## config.mk

```make
export PLATFORM = ihp-sg13g2
export DESIGN_NAME = vga_timing_gen_flat
export DESIGN_NICKNAME = d
export VERILOG_FILES = /design/src/rtl/vga_pkg.sv /design/src/rtl/vga_timing_gen_if.sv /design/src/rtl/vga_axis_counter.sv /design/src/rtl/vga_timing_gen.sv /design/src/flat_wrapper.sv
export SDC_FILE = /design/constraint.sdc
export NUM_CORES = 1
export LEC_CHECK = 0
export ABC_AREA = 1
export BUFFER_PORTS_ARGS = -buffer_cell sg13g2_buf_2
export CAP_MARGIN = 20
export CORE_MARGIN = 24
export CORE_UTILIZATION = 45
export CTS_BUF_LIST = sg13g2_buf_4 sg13g2_buf_8
export CTS_CLUSTER_SIZE = 7
export DETAILED_ROUTE_END_ITERATION = 16
export PLACE_DENSITY = 0.66
export SYNTH_ARGS = -nofsm -noshare
export SYNTH_HDL_FRONTEND = slang
export SYNTH_HIERARCHICAL = 1
export SYNTH_SLANG_ARGS = --single-unit
```

## constraint.sdc

```tcl
create_clock -name clk -period 2.95 [get_ports clk]
set_input_delay 0.295 -clock clk [delete_from_list [all_inputs] [get_ports clk]]
set_output_delay 0.295 -clock clk [all_outputs]
set_load 0.02 [all_outputs]
```

## src/rtl/vga_pkg.sv

```systemverilog
// rtl/vga_pkg.sv - shared raster timing constants, coordinate type and total helper
package vga_pkg;

    // Width of every raster coordinate leaving the timing block.
    localparam int COORD_W   = 12;
    localparam int COORD_MAX = (1 << COORD_W) - 1;

    typedef logic [COORD_W-1:0] coord_t;

    // Default 640x480@60 timing at a 25 MHz pixel rate.
    localparam int DEF_H_ACTIVE = 640;
    localparam int DEF_H_FP     = 16;
    localparam int DEF_H_SYNC   = 96;
    localparam int DEF_H_BP     = 48;
    localparam int DEF_V_ACTIVE = 480;
    localparam int DEF_V_FP     = 10;
    localparam int DEF_V_SYNC   = 2;
    localparam int DEF_V_BP     = 33;

    // Extra output stages on the sync/blank path when the delay option is built in.
    localparam int DEF_SYNC_DELAY = 2;

    // Length of one axis (line or frame) in pixels or lines.
    function automatic int calc_total(input int active, input int fp, input int sync, input int bp);
        return active + fp + sync + bp;
    endfunction

endpackage

```

## src/rtl/vga_timing_gen_if.sv

```systemverilog
// rtl/vga_timing_gen_if.sv - raster timing bundle between the generator and the drawing stages
interface vga_timing_gen_if;

    logic             pix_en;
    vga_pkg::coord_t  counterX;
    vga_pkg::coord_t  counterY;
    logic             hsync;
    logic             vsync;
    logic             blank_n;
    logic             line_end;
    logic             frame_end;

    // The timing generator consumes the pixel qualifier and drives the raster.
    modport master (
        input  pix_en,
        output counterX,
        output counterY,
        output hsync,
        output vsync,
        output blank_n,
        output line_end,
        output frame_end
    );

    // Drawing stages and game logic supply the qualifier and follow the raster.
    modport slave (
        output pix_en,
        input  counterX,
        input  counterY,
        input  hsync,
        input  vsync,
        input  blank_n,
        input  line_end,
        input  frame_end
    );

endinterface

```

## src/rtl/vga_axis_counter.sv

```systemverilog
// rtl/vga_axis_counter.sv - wrapping axis counter with active/sync window decode
module vga_axis_counter
    import vga_pkg::*;
#(
    parameter int TOTAL      = 800,
    parameter int ACTIVE     = 640,
    parameter int SYNC_START = 656,
    parameter int SYNC_END   = 752
) (
    input  logic   clk,
    input  logic   reset_n,
    input  logic   step,
    output coord_t count_o,
    output logic   sync_n_o,
    output logic   active_nxt_o,
    output logic   last_nxt_o
);

    localparam coord_t LAST_C       = coord_t'(TOTAL - 1);
    localparam coord_t ACTIVE_C     = coord_t'(ACTIVE);
    localparam coord_t SYNC_START_C = coord_t'(SYNC_START);
    localparam coord_t SYNC_END_C   = coord_t'(SYNC_END);

    coord_t count_d, count_q;
    logic   sync_n_d, sync_n_q;
    logic   active_d;
    logic   last_d;

    // Next position, and the window flags decoded from it so that the
    // registered flags describe the same position as the registered count.
    always_comb begin
        count_d = count_q;
        if (step) begin
            if (count_q == LAST_C) begin
                count_d = '0;
            end else begin
                count_d = count_q + coord_t'(1);
            end
        end
        sync_n_d = !((count_d >= SYNC_START_C) && (count_d < SYNC_END_C));
        active_d = (count_d < ACTIVE_C);
        last_d   = (count_d == LAST_C);
    end

    // Position and sync flop; holding step low leaves both unchanged.
    always_ff @(posedge clk) begin
        if (!reset_n) begin
            count_q  <= '0;
            sync_n_q <= 1'b1;
        end else begin
            count_q  <= count_d;
            sync_n_q <= sync_n_d;
        end
    end

    assign count_o      = count_q;
    assign sync_n_o     = sync_n_q;
    assign active_nxt_o = active_d;
    assign last_nxt_o   = last_d;

endmodule

```

## src/rtl/vga_timing_gen.sv

```systemverilog
// rtl/vga_timing_gen.sv - raster timing generator; VGA_TIMING_SYNC_DLY_EN adds SYNC_DELAY stages on hsync/vsync/blank_n
module vga_timing_gen
    import vga_pkg::*;
#(
    parameter int H_ACTIVE   = DEF_H_ACTIVE,
    parameter int H_FP       = DEF_H_FP,
    parameter int H_SYNC     = DEF_H_SYNC,
    parameter int H_BP       = DEF_H_BP,
    parameter int V_ACTIVE   = DEF_V_ACTIVE,
    parameter int V_FP       = DEF_V_FP,
    parameter int V_SYNC     = DEF_V_SYNC,
    parameter int V_BP       = DEF_V_BP,
    parameter int SYNC_DELAY = DEF_SYNC_DELAY
) (
    input  logic             clk,
    input  logic             reset_n,
    vga_timing_gen_if.master vif
);

    localparam int H_TOTAL = calc_total(H_ACTIVE, H_FP, H_SYNC, H_BP);
    localparam int V_TOTAL = calc_total(V_ACTIVE, V_FP, V_SYNC, V_BP);

    // The coordinates are 12 bits wide, so neither axis may exceed 4095.
    if (H_TOTAL > COORD_MAX) begin : g_h_total_chk
        $error("vga_timing_gen: H_TOTAL %0d does not fit in %0d bits", H_TOTAL, COORD_W);
    end
    if (V_TOTAL > COORD_MAX) begin : g_v_total_chk
        $error("vga_timing_gen: V_TOTAL %0d does not fit in %0d bits", V_TOTAL, COORD_W);
    end
    if (SYNC_DELAY < 1) begin : g_sync_delay_chk
        $error("vga_timing_gen: SYNC_DELAY must be at least 1");
    end

    coord_t h_count, v_count;
    logic   h_sync_n, v_sync_n;
    logic   h_active_nxt, v_active_nxt;
    logic   h_last_nxt, v_last_nxt;
    logic   v_step;

    logic   line_end_d, line_end_q;
    logic   frame_end_d, frame_end_q;
    logic   blank_n_d, blank_n_q;

    // The line counter only moves on the pixel that closes a line.
    assign v_step = vif.pix_en & line_end_q;

    vga_axis_counter #(
        .TOTAL      (H_TOTAL),
        .ACTIVE     (H_ACTIVE),
        .SYNC_START (H_ACTIVE + H_FP),
        .SYNC_END   (H_ACTIVE + H_FP + H_SYNC)
    ) u_h_counter (
        .clk          (clk),
        .reset_n      (reset_n),
        .step         (vif.pix_en),
        .count_o      (h_count),
        .sync_n_o     (h_sync_n),
        .active_nxt_o (h_active_nxt),
        .last_nxt_o   (h_last_nxt)
    );

    vga_axis_counter #(
        .TOTAL      (V_TOTAL),
        .ACTIVE     (V_ACTIVE),
        .SYNC_START (V_ACTIVE + V_FP),
        .SYNC_END   (V_ACTIVE + V_FP + V_SYNC)
    ) u_v_counter (
        .clk          (clk),
        .reset_n      (reset_n),
        .step         (v_step),
        .count_o      (v_count),
        .sync_n_o     (v_sync_n),
        .active_nxt_o (v_active_nxt),
        .last_nxt_o   (v_last_nxt)
    );

    // Strobes and blanking from the next position of both axes, held when pix_en is low.
    always_comb begin
        line_end_d  = line_end_q;
        frame_end_d = frame_end_q;
        blank_n_d   = blank_n_q;
        if (vif.pix_en) begin
            line_end_d  = h_last_nxt;
            frame_end_d = h_last_nxt & v_last_nxt;
            blank_n_d   = h_active_nxt & v_active_nxt;
        end
    end

    // Strobe and blanking registers; reset lands on pixel (0,0), which is visible.
    always_ff @(posedge clk) begin
        if (!reset_n) begin
            line_end_q  <= 1'b0;
            frame_end_q <= 1'b0;
            blank_n_q   <= 1'b1;
        end else begin
            line_end_q  <= line_end_d;
            frame_end_q <= frame_end_d;
            blank_n_q   <= blank_n_d;
        end
    end

    assign vif.counterX  = h_count;
    assign vif.counterY  = v_count;
    assign vif.line_end  = line_end_q;
    assign vif.frame_end = frame_end_q;

`ifdef VGA_TIMING_SYNC_DLY_EN
    logic [SYNC_DELAY-1:0] hs_dly_d, hs_dly_q;
    logic [SYNC_DELAY-1:0] vs_dly_d, vs_dly_q;
    logic [SYNC_DELAY-1:0] bl_dly_d, bl_dly_q;

    // Shift the sync/blank levels one pixel deeper on each qualified pixel;
    // the oldest stage matches a colour pipeline SYNC_DELAY pixels long.
    always_comb begin
        hs_dly_d = hs_dly_q;
        vs_dly_d = vs_dly_q;
        bl_dly_d = bl_dly_q;
        if (vif.pix_en) begin
            hs_dly_d = (hs_dly_q << 1) | SYNC_DELAY'(h_sync_n);
            vs_dly_d = (vs_dly_q << 1) | SYNC_DELAY'(v_sync_n);
            bl_dly_d = (bl_dly_q << 1) | SYNC_DELAY'(blank_n_q);
        end
    end

    // Delay stages come out of reset with syncs inactive and the screen blanked.
    always_ff @(posedge clk) begin
        if (!reset_n) begin
            hs_dly_q <= '1;
            vs_dly_q <= '1;
            bl_dly_q <= '0;
        end else begin
            hs_dly_q <= hs_dly_d;
            vs_dly_q <= vs_dly_d;
            bl_dly_q <= bl_dly_d;
        end
    end

    assign vif.hsync   = hs_dly_q[SYNC_DELAY-1];
    assign vif.vsync   = vs_dly_q[SYNC_DELAY-1];
    assign vif.blank_n = bl_dly_q[SYNC_DELAY-1];
`else
    assign vif.hsync   = h_sync_n;
    assign vif.vsync   = v_sync_n;
    assign vif.blank_n = blank_n_q;
`endif

endmodule
```

## src/flat_wrapper.sv

```systemverilog
// flat-port wrapper written by rule: the top's interface ports become plain ports
module vga_timing_gen_flat import vga_pkg::*;
#(
    parameter int H_ACTIVE   = DEF_H_ACTIVE,
    parameter int H_FP       = DEF_H_FP,
    parameter int H_SYNC     = DEF_H_SYNC,
    parameter int H_BP       = DEF_H_BP,
    parameter int V_ACTIVE   = DEF_V_ACTIVE,
    parameter int V_FP       = DEF_V_FP,
    parameter int V_SYNC     = DEF_V_SYNC,
    parameter int V_BP       = DEF_V_BP,
    parameter int SYNC_DELAY = DEF_SYNC_DELAY
)
  (clk, reset_n, vif_pix_en, vif_counterX, vif_counterY, vif_hsync, vif_vsync, vif_blank_n, vif_line_end, vif_frame_end);
  vga_timing_gen_if vif_i ();
  input  logic clk;
  input  logic reset_n;
  input wire logic [$bits(vif_i.pix_en)-1:0] vif_pix_en;
  output wire logic [$bits(vif_i.counterX)-1:0] vif_counterX;
  output wire logic [$bits(vif_i.counterY)-1:0] vif_counterY;
  output wire logic [$bits(vif_i.hsync)-1:0] vif_hsync;
  output wire logic [$bits(vif_i.vsync)-1:0] vif_vsync;
  output wire logic [$bits(vif_i.blank_n)-1:0] vif_blank_n;
  output wire logic [$bits(vif_i.line_end)-1:0] vif_line_end;
  output wire logic [$bits(vif_i.frame_end)-1:0] vif_frame_end;
  assign vif_i.pix_en = vif_pix_en;
  assign vif_counterX = vif_i.counterX;
  assign vif_counterY = vif_i.counterY;
  assign vif_hsync = vif_i.hsync;
  assign vif_vsync = vif_i.vsync;
  assign vif_blank_n = vif_i.blank_n;
  assign vif_line_end = vif_i.line_end;
  assign vif_frame_end = vif_i.frame_end;
  vga_timing_gen #(.H_ACTIVE(H_ACTIVE), .H_FP(H_FP), .H_SYNC(H_SYNC), .H_BP(H_BP), .V_ACTIVE(V_ACTIVE), .V_FP(V_FP), .V_SYNC(V_SYNC), .V_BP(V_BP), .SYNC_DELAY(SYNC_DELAY)) u_core (.clk(clk), .reset_n(reset_n), .vif(vif_i));
endmodule
```

==> results.ini <==
[outcome]
outcome = complete, no violations

[critical_path]
critical-path-top-cell-by-count = nor2b_2
worstSetupEndpointType = register
worst_ep_arrival_time_ns = 1.99
max_stage_delay_ns = 0.36
timing.critical_path.fanout_max = 8
cp_startpoint_kind = primary input
slowest_stage = nand4_1
critical_path_class = in -> reg
cp_cell_sequence = buf_2 > nand2_1 > inv_1 > nor2b_2 > nand4_1 > nor2_2 > nand3_1 > nand2_2 > nor2b_2 > nor2b_2 > nand3_1 > a21oi_1
critPathRequiredTime_ns = 3.04

[routing]
detailed_routing_iterations_pass_1 = 4
route.vias.total = 1461
totalWireLength_microns = 5506
post-route-drc-count = 0
detailed_router_s_first_iteration_violation_count = 44
vias_per_cell = 5.038
ant_nets = 0
wl_per_cell_microns = 18.99

[clock_network]
numClockSinks = 29
cts_max_level = 3
cts.root.buffer_cell = buf_4
post_cts.repair.setup_buffers = 0
cts_repair_resize_count = 0
cts_tree = done
tritoncts.num_buffers = 9
post_cts_hold_buffer_count = 0
path_clk_slew_ns = 0.03
insertion_delay_ns = 0.21
worst_case_clock_buffer_depth = 2

[floorplan]
effective_utilization_at_floorplan_pct = 46.92
design.core.area_sq_mm = 0.006516
die_height_microns = 130.4
dieArea_sq_mm = 0.01701
tapCellCount = 0
num_io_pins = 32
num_rows = 21
die_w_microns = 130.4

[power_and_ir_drop]
power_frac_clock_pct = 27.7
cellLeakagePower_nw = 187.4
combinationalPowerShare_pct = 2.6
internal_power_w = 0.0006492
worst_ir_drop_vdd_v = 0.002337
switchingPower_w = 0.0001127
swShare_pct = 14.79
power.density_cell_area_mw_per_mm2 = 207.8
seq_power_share_pct = 69.8

[synthesis]
yosys_warnings = 6
netlist.area_leader.share_pct = 46.47
synth_cell_types = 26
synth.yosys.seq_area_share_pct = 46.47
syn_area_per_cell_sq_um = 13.83
synth_area_leader_cell = dfrbpq_1
number_of_standard_cells_after_synthesis = 221
most_frequent_cell_after_synthesis = nor2_1
netlist_top_cells_count = 35 x nor2_1, 32 x nand2_1, 29 x dfrbpq_1
synth_area_leaders = dfrbpq_1 46%, nor2_1 8.3%, nand2_1 7.6%, nand3_1 5.9%, inv_1 4.6%
synth-seq-cells = 29
post_synthesis_instance_area_sq_mm = 0.003057
synthFlopType = dfrbpq_1

[sta]
final-hold-violation-count = 0
achievable-frequency_mhz = 523.9
final-max-slew-violation-count = 0
rsz0062_at_grt = false
fanout_violations = 0
setup-tns-final_ns = 0
worst_clock_skew_ns = 0.005807
setup-violations-final = 0
layout_worst_path_cycle_share_pct = 64.70
worst_slew_pin_slew_ns = 0.4153
maxSlewHeadroom_pct = 83.44
fin_crit_ns = 1.909

[global_route]
global_route.usage.metal3_pct = 7.983
grt_first_pass_wirelength_microns = 8892
groute.layer.metal4.usage_pct = 0
first_global_vias = 1542
grt_busiest_layer = Metal2
grt_max_degree = 9
antenna_found_initial = 0
overall_global_routing_usage_pct = 4.585
grt.metal2_usage_pct = 10.64
grt-ovfl-total = 0

[final_layout]
post-route-cell-area_sq_mm = 0.003667
final_net_count = 292
syn_to_final_growth_pct = 19.94
diodes = 0
final_layout_size_suffix_gt1_share_pct = 20.34
fin_util_pct = 56.28

[placed_design]
buffer_ports.inserted = 31
dpl-instance-area_sq_mm = 0.003520
place_congestion = 0.5076
place.detailed.hpwl_microns = 4528

[run]
cap_violations = 0

[min_path]
worst_hold_path_type = reg -> reg

[logic make-up (layout without fill, tap and decap cells)]
family / count (synthesis) / after routing / synth area share, %
other: 3 / 29 / 0.7122
DFF: 29 / 29 / 46.47
AOI/OAI and AO/OA: 11 / 11 / 3.264
xor gates and xnor gates: 9 / 9 / 4.273
buffers and inverters: 32 / 75 / 6.409
and+or+nand+nor: 137 / 137 / 38.87
[path summary, 6_finish.rpt]
kind                         from                    to  slack [ns]  cells after the start
min          u_core/vif.frame_end  u_core/vif.frame_end        0.30                      2
min reg2reg  u_core/vif.frame_end  u_core/vif.frame_end        0.30                      2
max                    vif_pix_en  u_core/vif.frame_end        1.04                     12
max reg2reg   u_core/vif.line_end  u_core/vif.frame_end        1.05                     11
[final cells by class]
type                            count  area, sq um
Fill cell                         401         2849
Sequential cell                    29         1421
Multi-Input combinational cell    157         1419
Timing Repair Buffer               33        295.7
Tie cell                           29        210.5
Inverter                           30        174.2
Clock buffer                        9        130.6
Clock inverter                      3        16.33
[per-layer routing]
metal   vias to the layer above  wire length (microns)  share of wire [%]
Metal5                        -                      0                  0
Metal4                        0                     68                1.2
Metal3                       10                   2638                 48
Metal2                      621                   2799                 51
Metal1                      830                      -                  -
[power by group through the flow]
stage	clock network, W	logic [W]	registers [W]
3_3_place_gp	0	0.0000193	0.000538
2_1_floorplan	0	0.00000989	0.000539
3_5_place_dp	0	0.0000194	0.000538
6_report	0.000211	0.0000197	0.000532
5_1_grt	0.000231	0.0000228	0.000532
4_1_cts	0.000215	0.0000195	0.000532
[stage by stage]
| step | hold slack [ns] | setup slack, ns | power, W | instances |
|---|---|---|---|---|
| 3_3_place_gp | 0.3034 | 0.9418 | 0.0005569 | 278 |
| 5_1_grt | 0.3083 | 0.8462 | 0.0007858 | 290 |
| 6_report | 0.3019 | 1.041 | 0.0007622 | 290 |
| 3_5_place_dp | 0.2983 | 0.8446 | 0.0005571 | 278 |
| 4_1_cts | 0.3066 | 1.057 | 0.0007667 | 290 |
| 2_1_floorplan | 0.3358 | 1.383 | 0.0005489 | 247 |
[worst max-delay path: cells and delay by family]
kind,cells,cell delay (ns)
AO/OA/AOI/OAI,1,0.07
buffers and inverters,2,0.26
AND/OR/NAND/NOR,9,1.37
[sequential cells by signal, indices dropped and copies added (netlist names)]
name / count
u_core/vif.line_end: 1
u_core/u_h_counter/count_o: 12
u_core/vif.frame_end: 1
u_core/u_v_counter/sync_n_o: 1
u_core/u_h_counter/sync_n_o: 1
u_core/u_v_counter/count_o: 12
u_core/vif.blank_n: 1
[placed cells by master, fill, tap and decap left out]
master	instances
nand2_2	6
nor3_1	11
nor2b_1	7
dfrbpq_1	29
nor2_2	2
nor3_2	2
buf_2	31
o21ai_1	2
nand2_1	32
buf_1	2
inv_2	3
nand4_1	4
and2_1	3
a21oi_1	9
and3_1	1
nor2_1	35
tiehi	29
nand3_1	20
buf_4	9
nor4_1	3
inv_4	1
inv_1	29
xor2_1	3
nor2b_2	5
xnor2_1	6
nand2b_1	5
nand3b_1	1
Note: power is estimated with default switching activity, not from simulation.
